===== config.mk =====
export PLATFORM = asap7
export DESIGN_NAME = lhn_cam_cache_ctrl_flat
export DESIGN_NICKNAME = d
export VERILOG_FILES = /design/src/rtl/lhn_cam_cache_ctrl_if.sv /design/src/rtl/lhn_cam_cache_ctrl.sv /design/src/flat_wrapper.sv
export SDC_FILE = /design/constraint.sdc
export NUM_CORES = 1
export LEC_CHECK = 0
export ABC_AREA = 1
export BUFFER_PORTS_ARGS = -buffer_cell BUFx2_ASAP7_75t_R
export CAP_MARGIN = 20
export CORE_MARGIN = 1
export CORE_UTILIZATION = 41
export CORNER = TC
export DETAILED_ROUTE_END_ITERATION = 8
export PLACE_DENSITY = 0.69
export SLEW_MARGIN = 15
export SYNTH_ARGS = -nofsm -noshare
export SYNTH_HDL_FRONTEND = slang
export SYNTH_SLANG_ARGS = --single-unit

===== constraint.sdc =====
# times in ps, capacitances in fF
create_clock -name clk -period 250 [get_ports clk]
set_input_delay 37.5 -clock clk [delete_from_list [all_inputs] [get_ports clk]]
set_output_delay 37.5 -clock clk [all_outputs]
set_load 0.5 [all_outputs]

===== src/rtl/lhn_cam_cache_ctrl_if.sv =====
// Bus bundle for lhn_cam_cache_ctrl: CPU lookup/response, flush, tag CAM port and memory fetch.
// master = the controller, slave = the surrounding CPU/CAM/memory side.
interface lhn_cam_cache_ctrl_if #(
    parameter int unsigned TAG_W  = 9,
    parameter int unsigned SET_W  = 3,
    parameter int unsigned WORD_W = 3
);
    logic                            req_valid;
    logic [TAG_W+SET_W+WORD_W-1:0]   req_addr;
    logic                            req_ready;
    logic                            flush;
    logic                            resp_valid;
    logic                            resp_hit;
    logic                            resp_way;
    logic                            cam_rd_n;
    logic                            cam_we_n;
    logic [SET_W:0]                  cam_addrs;
    logic [TAG_W-1:0]                cam_din;
    logic [TAG_W-1:0]                cam_dout;
    logic                            mem_req;
    logic [TAG_W+SET_W-1:0]          mem_addr;
    logic                            mem_ack;

    modport master (
        input  req_valid, req_addr, flush, cam_dout, mem_ack,
        output req_ready, resp_valid, resp_hit, resp_way,
               cam_rd_n, cam_we_n, cam_addrs, cam_din, mem_req, mem_addr
    );

    modport slave (
        output req_valid, req_addr, flush, cam_dout, mem_ack,
        input  req_ready, resp_valid, resp_hit, resp_way,
               cam_rd_n, cam_we_n, cam_addrs, cam_din, mem_req, mem_addr
    );
endinterface


===== src/rtl/lhn_cam_cache_ctrl.sv =====
// Lookup/fill sequencer for a 2-way tag CAM; valid and LRU bits live here, tags in the CAM.
// Define LHN_CAM_CTRL_STATS_EN to add saturating hit_cnt/miss_cnt outputs.
module lhn_cam_cache_ctrl #(
    parameter int unsigned TAG_W  = 9,
    parameter int unsigned SET_W  = 3,
    parameter int unsigned WORD_W = 3
) (
    input  logic                      clk,
    input  logic                      rst_n,
    lhn_cam_cache_ctrl_if.master      bus
`ifdef LHN_CAM_CTRL_STATS_EN
    ,
    output logic [15:0]               hit_cnt,
    output logic [15:0]               miss_cnt
`endif
);
    localparam int unsigned NumSets = 1 << SET_W;
    localparam int unsigned AddrW   = TAG_W + SET_W + WORD_W;

    typedef enum logic [2:0] {StIdle, StRd0, StRd1, StCmp, StFill, StTwr, StResp} state_e;

    state_e                    state_q, state_d;
    logic [TAG_W-1:0]          tag_q, t0_q, t1_q;
    logic [SET_W-1:0]          set_q;
    logic [NumSets-1:0][1:0]   valid_q;
    logic [NumSets-1:0]        lru_q;
    logic                      hit_q, way_q, flush_pend_q;
    logic                      accept, flush_now, hit0, hit1, victim;
    logic                      unused_word;

    assign unused_word = ^bus.req_addr[WORD_W-1:0];
    assign accept      = bus.req_valid & bus.req_ready;
    assign flush_now   = (state_q == StIdle) & (bus.flush | flush_pend_q);
    assign hit0        = valid_q[set_q][0] & (t0_q == tag_q);
    assign hit1        = valid_q[set_q][1] & (t1_q == tag_q);
    // Fill empty ways first, otherwise the LRU bit names the way to replace.
    assign victim      = !valid_q[set_q][0] ? 1'b0 :
                         !valid_q[set_q][1] ? 1'b1 : lru_q[set_q];

    always_ff @(posedge clk) begin
        if (!rst_n) begin
            state_q <= StIdle;
        end else begin
            state_q <= state_d;
        end
    end

    always_comb begin
        state_d = state_q;
        unique case (state_q)
            StIdle:  if (accept) state_d = StRd0;
            StRd0:   state_d = StRd1;
            StRd1:   state_d = StCmp;
            StCmp:   state_d = (hit0 | hit1) ? StResp : StFill;
            StFill:  if (bus.mem_ack) state_d = StTwr;
            StTwr:   state_d = StResp;
            StResp:  state_d = StIdle;
            default: state_d = StIdle;
        endcase
    end

    always_comb begin
        bus.req_ready  = (state_q == StIdle) & ~flush_pend_q & ~bus.flush;
        bus.resp_valid = 1'b0;
        bus.resp_hit   = 1'b0;
        bus.resp_way   = 1'b0;
        bus.cam_rd_n   = 1'b1;
        bus.cam_we_n   = 1'b1;
        bus.cam_addrs  = '0;
        bus.cam_din    = '0;
        bus.mem_req    = 1'b0;
        bus.mem_addr   = '0;
        unique case (state_q)
            StRd0: begin
                bus.cam_rd_n  = 1'b0;
                bus.cam_addrs = {set_q, 1'b0};
            end
            StRd1: begin
                bus.cam_rd_n  = 1'b0;
                bus.cam_addrs = {set_q, 1'b1};
            end
            StFill: begin
                bus.mem_req  = 1'b1;
                bus.mem_addr = {tag_q, set_q};
            end
            StTwr: begin
                bus.cam_we_n  = 1'b0;
                bus.cam_addrs = {set_q, way_q};
                bus.cam_din   = tag_q;
            end
            StResp: begin
                bus.resp_valid = 1'b1;
                bus.resp_hit   = hit_q;
                bus.resp_way   = way_q;
            end
            default: ;
        endcase
    end

    always_ff @(posedge clk) begin
        if (!rst_n) begin
            tag_q        <= '0;
            set_q        <= '0;
            t0_q         <= '0;
            t1_q         <= '0;
            hit_q        <= 1'b0;
            way_q        <= 1'b0;
            valid_q      <= '0;
            lru_q        <= '0;
            flush_pend_q <= 1'b0;
        end else begin
            if (accept) begin
                tag_q <= bus.req_addr[AddrW-1 -: TAG_W];
                set_q <= bus.req_addr[SET_W+WORD_W-1 -: SET_W];
            end
            if (state_q == StRd0) t0_q <= bus.cam_dout;
            if (state_q == StRd1) t1_q <= bus.cam_dout;
            if (state_q == StCmp) begin
                hit_q <= hit0 | hit1;
                way_q <= (hit0 | hit1) ? ~hit0 : victim;
            end
            if (state_q == StTwr)  valid_q[set_q][way_q] <= 1'b1;
            if (state_q == StResp) lru_q[set_q] <= ~way_q;
            // A flush seen while busy waits for the next IDLE cycle.
            if (flush_now) begin
                valid_q      <= '0;
                lru_q        <= '0;
                flush_pend_q <= 1'b0;
            end else if (bus.flush) begin
                flush_pend_q <= 1'b1;
            end
        end
    end

`ifdef LHN_CAM_CTRL_STATS_EN
    always_ff @(posedge clk) begin
        if (!rst_n) begin
            hit_cnt  <= '0;
            miss_cnt <= '0;
        end else if (state_q == StResp) begin
            if (hit_q) begin
                if (hit_cnt != 16'hFFFF) hit_cnt <= hit_cnt + 16'd1;
            end else begin
                if (miss_cnt != 16'hFFFF) miss_cnt <= miss_cnt + 16'd1;
            end
        end
    end
`endif
endmodule


===== src/flat_wrapper.sv =====
// flat-port wrapper written by rule: the top's interface ports become plain ports
module lhn_cam_cache_ctrl_flat 
#(
    parameter int unsigned TAG_W  = 9,
    parameter int unsigned SET_W  = 3,
    parameter int unsigned WORD_W = 3
)
  (clk, rst_n, bus_req_valid, bus_req_addr, bus_flush, bus_cam_dout, bus_mem_ack, bus_req_ready, bus_resp_valid, bus_resp_hit, bus_resp_way, bus_cam_rd_n, bus_cam_we_n, bus_cam_addrs, bus_cam_din, bus_mem_req, bus_mem_addr);
  lhn_cam_cache_ctrl_if #(.TAG_W(TAG_W), .SET_W(SET_W), .WORD_W(WORD_W)) bus_i ();
  input  logic clk;
  input  logic rst_n;
  input wire logic [$bits(bus_i.req_valid)-1:0] bus_req_valid;
  input wire logic [$bits(bus_i.req_addr)-1:0] bus_req_addr;
  input wire logic [$bits(bus_i.flush)-1:0] bus_flush;
  input wire logic [$bits(bus_i.cam_dout)-1:0] bus_cam_dout;
  input wire logic [$bits(bus_i.mem_ack)-1:0] bus_mem_ack;
  output wire logic [$bits(bus_i.req_ready)-1:0] bus_req_ready;
  output wire logic [$bits(bus_i.resp_valid)-1:0] bus_resp_valid;
  output wire logic [$bits(bus_i.resp_hit)-1:0] bus_resp_hit;
  output wire logic [$bits(bus_i.resp_way)-1:0] bus_resp_way;
  output wire logic [$bits(bus_i.cam_rd_n)-1:0] bus_cam_rd_n;
  output wire logic [$bits(bus_i.cam_we_n)-1:0] bus_cam_we_n;
  output wire logic [$bits(bus_i.cam_addrs)-1:0] bus_cam_addrs;
  output wire logic [$bits(bus_i.cam_din)-1:0] bus_cam_din;
  output wire logic [$bits(bus_i.mem_req)-1:0] bus_mem_req;
  output wire logic [$bits(bus_i.mem_addr)-1:0] bus_mem_addr;
  assign bus_i.req_valid = bus_req_valid;
  assign bus_i.req_addr = bus_req_addr;
  assign bus_i.flush = bus_flush;
  assign bus_i.cam_dout = bus_cam_dout;
  assign bus_i.mem_ack = bus_mem_ack;
  assign bus_req_ready = bus_i.req_ready;
  assign bus_resp_valid = bus_i.resp_valid;
  assign bus_resp_hit = bus_i.resp_hit;
  assign bus_resp_way = bus_i.resp_way;
  assign bus_cam_rd_n = bus_i.cam_rd_n;
  assign bus_cam_we_n = bus_i.cam_we_n;
  assign bus_cam_addrs = bus_i.cam_addrs;
  assign bus_cam_din = bus_i.cam_din;
  assign bus_mem_req = bus_i.mem_req;
  assign bus_mem_addr = bus_i.mem_addr;
  lhn_cam_cache_ctrl #(.TAG_W(TAG_W), .SET_W(SET_W), .WORD_W(WORD_W)) u_core (.clk(clk), .rst_n(rst_n), .bus(bus_i));
endmodule

==> metrics, run 1 <==
status complete, but fails checks; violated checks negative setup slack; dpl hpwl 745 µm; HP Class primary input to register; synth warn 1; Top FF cell, synth DFFHQNx1; Max Clock Skew 4.24 ps; share of the synthesized area in the top cell type 0.341; vias per cell 6.26; WS Path Type register to output port; # fillers 645; TritonCTS Buffers 9; vias 3731; clock latency on the worst-skew pair 62 ps; Worst Max-Slew Pin Slew 76.1 ps; worst rel slew slack 0.762; Clock Path Buffers 2; max_cap viols 0; most frequent cells in the layout 65 x INVx1, 59 x DFFHQNx1, 51 x NAND2x1, 49 x AND3x1, 45 x BUFx3; Worst EP required 213 ps; H-tree depth 3; Total GRT Usage 0.0745; register bit count reported by yosys 60; syn avg cell area 0.120 µm²; Setup TNS Final -813 ps; Post-Synthesis Net Count 457; Die X 13.2 µm; WL M2 399 µm; number of routed nets with antenna violations 0; remaining global-route overflow 0; antenna cells 0; die height 13.2 µm; WP data arrival 246 ps; Synth area leader DFFHQNx1; overall power 0.00125 W; P&R area growth vs syn 21.2%; clock sinks 60; M4 routed WL 93 µm; min Tclk post-route 284 ps; synth top area cells DFFHQNx1 34%, AND3x1 8.7%, NAND2x1 8.7%; routability cong. 0.573; final max-slew violation count 0; CP startpoint kind register; wire per inst 1.77 µm; Max Clock Freq 3520 MHz; post-route clock period utilization 1.14; register area 17.5 µm²; Root Driver BUFx4; initial DRC count 49; number of remaining DRC errors 0; Mapped Area 51.4 µm²; Worst-path clk slew 22 ps; Final WS setup -33.8 ps; area of the multi-input gates 28.1 µm²; Cell Pwr Density 20100 nW/µm²; Pre-antenna DRT Iters 4; ys async rst share 0; CP max FO 9; Starting Density 0.417; RSZ-0062 raised after global routing true; Netlist cell types 29; largest net degree at the start of global routing 28; M3 wire length 534 µm; CTS tree done; dpl ws 4.69 ps; Synth Instances 428; worst vdd rail ir drop 0.00694 V; core area 123 µm²; Port Buffer Count 57; share of cells above drive strength 1 0.422; # IOs 61; floorplan row count 41; fin nets 538; sequential area share after synthesis 0.341; P_leak 63.5 nW; final setup fails 32; final wirelength 1.05 mm; global-route wire length before repair 1.69 mm; Hold Vio Cnt, Final 0; vias in the first global route 3579; die area 174 µm²; most common cell after layout, fill and taps aside INVx1; Worst Setup End Kind output port
==> report_power, final <==
group	internal, W	switching [W]	leakage [nW]
clock network	0.000151	0.000107	2.72
logic	0.000280	0.000280	47.5
registers	0.000383	0.0000483	13.3
total	0.000814	0.000434	63.5
==> synthesized netlist by cell type (3+ instances only) <==
cell       n
INVx1     66
DFFHQNx1  60
AND3x1    51
NAND2x1   51
OA21x2    42
NOR2x1    33
OA211x2   25
AOI21x1   17
OAI21x1   14
BUFx2     13
XNOR2x2   12
BUFx6f     7
XOR2x2     6
INVx2      5
BUFx3      4
AO21x1     3
==> kinds of logic after synthesis <==
group	count (synthesis)	share of synthesized area
DFF	60	0.341
buffers and inverters	101	0.121
AOI/OAI and AO/OA	103	0.224
and+or+nand+nor	146	0.258
xor gates and xnor gates	18	0.0562
==> worst paths after layout <==
kind / endpoint / slack (ps) / from / cells past startpoint
worst min-delay path: u_core.tag_q[1]$_SDFFE_PN0P_ / 11 / bus_req_addr[7] / 3
worst min register to register: u_core.lru_q[5]$_SDFFE_PP0P_ / 64 / u_core.lru_q[5]$_SDFFE_PP0P_ / 1
worst max-delay path: bus_resp_hit / -34 / u_core.state_q[0]$_SDFFE_PN0P_ / 4
worst max register to register: u_core.valid_q[6]$_SDFFE_PP0P_ / 4 / u_core.state_q[1]$_SDFFE_PN0P_ / 6
==> layout make-up <==
class / count / area share
sequential: 60 / 0.281
multi-input combinational: 268 / 0.451
tap: 82 / 0.0384
clock buffer: 15 / 0.0326
clock inverter: 1 / 0.00117
timing repair buffer: 96 / 0.141
inverter: 74 / 0.0553
==> worst max-delay path, stage by stage, from the launching register on <==
cell      delay (ps)
DFFHQNx1          74
BUFx3             31
AND3x4            36
AND2x2            24
BUFx2             17
==> through the flow <==
step | util | std cells | area (µm²) | hold slack, ps
2_1_floorplan | - | 428 | 51.4 | 47.9
3_3_place_gp | 0.463 | 560 | 57.1 | 64.0
3_5_place_dp | 0.463 | 560 | 57.1 | 64.5
4_1_cts | 0.497 | 589 | 61.2 | 0.568
5_1_grt | 0.506 | 596 | 62.3 | 7.72
6_report | 0.506 | 596 | 62.3 | 11.5
==> timing repair <==
action | CTS | global route
resized for setup | 25 | 15
endpoints found under the setup margin | 31 | 43
pin swaps | 2 | 2
setup buffers | 13 | 5
gates cloned | 0 | 1
endpoints found under the hold margin | 0 | 1
hold buffers | 0 | 1
==> layer usage <==
layer  global-route usage  vias to the layer above  part of all wire
M2                  0.158                     1977              0.38
M4                 0.0303                       38             0.088
M3                  0.154                      176              0.51
M5                 0.0209                        0             0.025
M6                      0                        0                 0
M1                      -                     1540                 -
M7                      0                        -                 0
==> state kept, by name (all words and copies together), names as in the netlist <==
signal and flops:
u_core.valid_q 16, u_core.t0_q 9, u_core.set_q 3, u_core.lru_q 8
u_core.way_q 1, u_core.hit_q 1, u_core.flush_pend_q 1, u_core.t1_q 9
u_core.tag_q 9, u_core.state_q 3
(Power assumes the default switching activity.)
==> inputs of run 2 (changes only) <==
Settings changed: PLACE_DENSITY 0.69 to default.
Clock period 250 ps to 290 ps, I/O delays scaled along.
==> metrics, run 2 (synthesized netlist as in run 1, its figures left out) <==
# fillers 663 (+2.8%); P_leak 57.3 nW (-9.8%); Worst Max-Slew Pin Slew 84.8 ps (+8.72 ps); CP max FO 7 (-2); RSZ-0062 raised after global routing true; Die X 13.2 µm (unchanged); worst rel slew slack 0.735 (-0.0272); Total GRT Usage 0.0760 (+0.00151); WL M2 400 µm (+0.25%); min Tclk post-route 285 ps; post-route clock period utilization 0.983; number of cells on the worst reg-to-reg path 9 (+3); most common cell after layout, fill and taps aside INVx1; WS Path Type register to output port; antenna cells 0 (unchanged); HP Class primary input to register; vias in the first global route 3645 (+1.8%); final setup fails 0 (-100%); routability cong. 0.537 (-6.3%); wire per inst 1.76 µm (-0.22%); H-tree depth 3 (unchanged); largest net degree at the start of global routing 33 (+18%); number of routed nets with antenna violations 0 (unchanged); Starting Density 0.417 (unchanged); fin nets 521 (-3.2%); die area 174 µm² (unchanged); Worst EP required 247 ps (+34 ps); overall power 0.000984 W (-21%); Clock Path Buffers 2 (unchanged); worst setup path startpoint u_core.state_q[0]$_SDFFE_PN0P_; Pre-antenna DRT Iters 4 (unchanged); most frequent cells in the layout 66 x INVx1, 59 x DFFHQNx1, 55 x BUFx2, 51 x NAND2x1, 47 x AND3x1; # hold bufs at CTS 0 (unchanged); Most flops, register u_core.valid_q; die height 13.2 µm (unchanged); initial DRC count 61 (+24%); Reg2Reg Capture Point u_core.way_q$_SDFFE_PN0P_; TritonCTS Buffers 9 (unchanged); Worst Setup End Kind output port; worst reg2reg startpoint u_core.set_q[0]$_SDFFE_PN0P_; Cell Pwr Density 16500 nW/µm² (-18%); register area 17.5 µm² (unchanged); share of cells above drive strength 1 0.403 (-0.0190); area of the multi-input gates 28.2 µm² (+0.47%); worst vdd rail ir drop 0.00633 V (-8.8%); WP data arrival 242 ps (-5 ps); core area 123 µm² (unchanged); Worst-path clk slew 19 ps (-3 ps); number of remaining DRC errors 0 (unchanged); final max-slew violation count 0 (unchanged); startpoint of the worst hold path bus_mem_ack; Port Buffer Count 57 (unchanged); P&R area growth vs syn 15.9%; Root Driver BUFx4; floorplan row count 41 (unchanged); dpl ws 30.0 ps (+25.3 ps); Largest register FFs 16 (unchanged); # IOs 61 (unchanged); vias per cell 6.23 (-0.53%); clock sinks 60 (unchanged); Hold EP u_core.state_q[0]$_SDFFE_PN0P_; M4 routed WL 70 µm (-25%); Hold Vio Cnt, Final 0 (unchanged); M3 wire length 518 µm (-3.0%); final wirelength 1.02 mm (-3.2%); Final WS setup 4.94 ps (+38.7 ps); remaining global-route overflow 0 (unchanged); clock latency on the worst-skew pair 62 ps (about the same); CP startpoint kind register; dpl hpwl 732 µm (-1.8%); R2R Setup Slk 32 ps (+28 ps); Max Clock Skew 3.53 ps (-0.709 ps); vias 3599 (-3.5%); Hold Crit Depth 3 (unchanged); global-route wire length before repair 1.72 mm (+1.5%); CTS tree done; Max Clock Freq 3510 MHz; max_cap viols 0 (unchanged); status finished clean
run 2: cell types whose count changed in the layout (fill, tap and decap cells not counted), sizes merged:
| cell | previous run | this run |
|---|---|---|
| BUF | 111 | 95 |
| INV | 75 | 74 |
| OA21 | 43 | 42 |
run 2: what timing repair did:
item | in CTS | in global routing
setup endpoints to repair | 29 | 14
pin swaps | 1 | 1
resized for setup | 6 | 7
setup buffers | 8 | 1
run 2: layer usage:
metal | vias to the layer above | track usage | share of wire
M7 | - | 0 | 0
M6 | 0 | 0 | 0
M5 | 0 | 0.0187 | 0.029
M4 | 39 | 0.0289 | 0.069
M3 | 160 | 0.162 | 0.51
M2 | 1897 | 0.160 | 0.39
M1 | 1503 | - | -
run 2: worst max path at each step:
stage                                            to  slack, ps  cells after the start
after floorplan                    bus_cam_addrs[1]         51                      5
after global placement    u_core.way_q$_SDFFE_PN0P_         31                      9
after detailed placement  u_core.way_q$_SDFFE_PN0P_         30                      9
after CTS                          bus_cam_addrs[0]          2                      4
after global routing               bus_cam_addrs[0]         -5                      4
final                              bus_cam_addrs[0]          5                      4
run 2: critical path: stages (launching register included):
cell	delay, ps
DFFHQNx1	69
INVx2	26
AND3x4	38
AO21x1	26
BUFx2	21
run 2: area by class of cell:
cell class                 count  share of cell area
timing repair buffer          80               0.107
clock buffer                  15              0.0279
inverter                      74              0.0573
sequential                    60               0.294
tap                           82              0.0402
multi-input combinational    267               0.474
run 2: per-stage QoR:
stage | TNS, ps | util | hold slack (ps) | area, µm² | cells
after floorplan | 0 | - | 53.9 | 51.4 | 428
after global placement | 0 | 0.458 | 64.3 | 56.4 | 554
after detailed placement | 0 | 0.458 | 63.9 | 56.4 | 554
after CTS | 0 | 0.480 | 9.00 | 59.0 | 577
after global routing | -29.2 | 0.483 | 9.01 | 59.5 | 578
final | 0 | 0.483 | 8.65 | 59.5 | 578
run 2: where the power goes:
part           switching, W  total, W  internal (W)  leakage (nW)
Clock             0.0000871  0.000185     0.0000983          2.00
Sequential        0.0000380  0.000368      0.000330          13.3
Combinational      0.000232  0.000431      0.000199          42.0
Total              0.000357  0.000984      0.000627          57.3
==> inputs of run 3 (changes only) <==
Settings changed: ABC_AREA 1 to default, SKIP_CTS_REPAIR_TIMING from default to 1.
==> metrics, run 3 <==
Post-Synthesis Net Count 381 (-17%); Final WS setup -17.4 ps (-22.4 ps); initial DRC count 72 (+18%); dpl hpwl 698 µm (-4.7%); largest net degree at the start of global routing 31 (-6.1%); Hold Vio Cnt, Final 0 (unchanged); H-tree depth 3 (unchanged); Die X 12.6 µm (-4.7%); Worst Setup End Kind output port; most common cell after layout, fill and taps aside BUFx2; ys async rst share 0 (unchanged); R2R Setup Slk 15 ps (-16 ps); number of routed nets with antenna violations 0 (unchanged); TritonCTS Buffers 9 (unchanged); Netlist cell types 33 (+14%); worst vdd rail ir drop 0.0105 V (+66%); CP startpoint kind register; routability cong. 0.532 (-0.93%); syn avg cell area 0.130 µm² (+8.4%); final wirelength 978 µm (-4.0%); RSZ-0062 raised after global routing true; WS Path Type register to output port; Root Driver BUFx2; Clock Path Buffers 2 (unchanged); violated checks negative setup slack; Hold EP u_core.tag_q[2]$_SDFFE_PN0P_; grt M3 use 0.122 (-0.0399); clock latency on the worst-skew pair 64 ps (about the same); Worst-path clk slew 34 ps (+14 ps); GRT busiest layer M2; Mapped Area 45.8 µm² (-11%); startpoint of the worst hold path bus_req_addr[8]; fin nets 475 (-8.8%); sequential area share after synthesis 0.382 (+0.0413); Port Buffer Count 57 (unchanged); Largest register FFs 16 (unchanged); CP max FO 4 (-3); most common cell in the netlist DFFHQNx1; most frequent cells in the layout 71 x BUFx2, 59 x DFFHQNx1, 43 x BUFx3, 42 x NAND2x1, 41 x NOR2x1; HP Class primary input to register; GR Layer Usage M4 0.0284 (-0.000573); vias 3452 (-4.1%); share of cells above drive strength 1 0.490 (+0.0868); Top FF cell, synth DFFHQNx1; Total GRT Usage 0.0726 (-0.00339); vias per cell 6.55 (+5.2%); status complete, but fails checks; worst rel slew slack 0.772 (+0.0371); number of cells on the worst reg-to-reg path 7 (-2); remaining global-route overflow 0 (unchanged); final setup fails 28 (+28); wire per inst 1.86 µm (+5.3%); max_cap viols 0 (unchanged); synth top area cells DFFHQNx1 38%, OA211x2 9.9%, NAND2x1 8.2%; min Tclk post-route 307 ps (+22.4 ps); Pre-antenna DRT Iters 4 (unchanged); # fillers 589 (-11%); Max Clock Skew 5.95 ps (+2.42 ps); die height 12.6 µm (-4.7%); P&R area growth vs syn 25.8%; Worst EP required 247 ps (about the same); Hold Crit Depth 2 (-1); die area 158 µm² (-9.2%); Max Clock Freq 3250 MHz (-7.3%); Cell Pwr Density 17800 nW/µm² (+7.9%); vias in the first global route 2988 (-18%); global-route wire length before repair 1.50 mm (-13%); floorplan row count 38 (-7.3%); core area 108 µm² (-12%); clock sinks 60 (unchanged); number of remaining DRC errors 0 (unchanged); Most flops, register u_core.valid_q; CTS tree done; # IOs 61 (unchanged); Worst Max-Slew Pin Slew 72.9 ps (-11.9 ps); Reg2Reg Capture Point u_core.state_q[1]$_SDFFE_PN0P_; Synth area leader DFFHQNx1; post-route clock period utilization 1.06 (+0.0772); final max-slew violation count 0 (unchanged); synth warn 1 (unchanged); Synth top cells by count 60 x DFFHQNx1, 43 x NAND2x1, 41 x NOR2x1; share of the synthesized area in the top cell type 0.382 (+0.0413); P_leak 57.0 nW (-0.51%); worst reg2reg startpoint u_core.set_q[1]$_SDFFE_PN0P_; hold_ws 7.91 ps (-0.743 ps); WP data arrival 264 ps (+22 ps); Starting Density 0.424 (+0.00688); Synth Instances 352 (-18%); Setup TNS Final -260 ps (-260 ps); register bit count reported by yosys 60 (unchanged); antenna cells 0 (unchanged); M2 Resource Use GR 0.186 (+0.0259)
## run 3: cell count changes in the layout (fill, tap and decap cells not counted), sizes merged, moves of 5 or more
cell / before / now
AND3: 54 / 10
AND4: 0 / 5
AOI21: 17 / 6
BUF: 95 / 127
INV: 74 / 23
NAND2: 51 / 43
NOR2: 34 / 41
OA21: 42 / 18
OA211: 25 / 39
OAI21: 14 / 8
OR2: 0 / 5
OR3: 1 / 25
XOR2: 6 / 1
## run 3: critical path, stage by stage, from the launching register on
cell      delay, ps
DFFHQNx2         75
BUFx6f           26
OR3x1            37
OR2x6            34
NAND2x2          10
BUFx3            17
## run 3: kinds of logic after synthesis
group	Yosys count	synth area share
buffers and inverters	52	0.0767
flip-flops	60	0.382
AO/OA/AOI/OAI	89	0.224
XOR/XNOR	16	0.0560
AND/OR/NAND/NOR	135	0.261
## run 3: through the flow
step | worst slack, ps | cells | power [W] | cell area [µm²] | utilization
finish | -17.4 | 527 | 0.00103 | 57.6 | 0.533
detailed placement | 18.0 | 479 | 0.000741 | 52.1 | 0.482
global route | -30.4 | 527 | 0.00106 | 57.6 | 0.533
global placement | 20.9 | 479 | 0.000741 | 52.1 | 0.482
CTS | -57.8 | 495 | 0.000970 | 54.4 | 0.503
floorplan | 22.2 | 352 | 0.000679 | 45.8 | -
## run 3: routing by layer
layer	wire length [µm]	share of wire	up-vias
M7	0	0	-
M6	0	0	0
M5	30	0.031	0
M4	78	0.080	39
M3	416	0.43	185
M2	452	0.46	1834
M1	-	-	1394
## run 3: layout make-up
class                      count  area (µm²)  area share
clock buffer                  14        2.06      0.0357
inverter                      21        1.01      0.0175
sequential                    60        17.5       0.304
clock inverter                 2       0.175     0.00304
timing repair buffer         113        9.45       0.164
multi-input combinational    241        25.2       0.437
tap                           76        2.22      0.0385
## run 3: how the worst max path moves through the flow
stage / start / endpoint / depth (start not counted)
6_report: u_core.state_q[0]$_SDFFE_PN0P_ / bus_cam_addrs[0] / 5
3_5_place_dp: u_core.state_q[0]$_SDFFE_PN0P_ / bus_cam_rd_n / 5
3_3_place_gp: u_core.state_q[0]$_SDFFE_PN0P_ / bus_cam_rd_n / 5
5_1_grt: u_core.state_q[0]$_SDFFE_PN0P_ / bus_cam_din[0] / 5
2_1_floorplan: u_core.state_q[2]$_SDFFE_PN0P_ / bus_cam_rd_n / 5
4_1_cts: u_core.state_q[0]$_SDFFE_PN0P_ / bus_cam_rd_n / 5
## run 3: power breakdown
part / internal, W / total [W] / leakage (nW) / switching, W
Sequential: 0.000318 / 0.000356 / 13.3 / 0.0000373
Combinational: 0.000239 / 0.000437 / 40.7 / 0.000198
Clock: 0.000138 / 0.000235 / 3.00 / 0.0000976
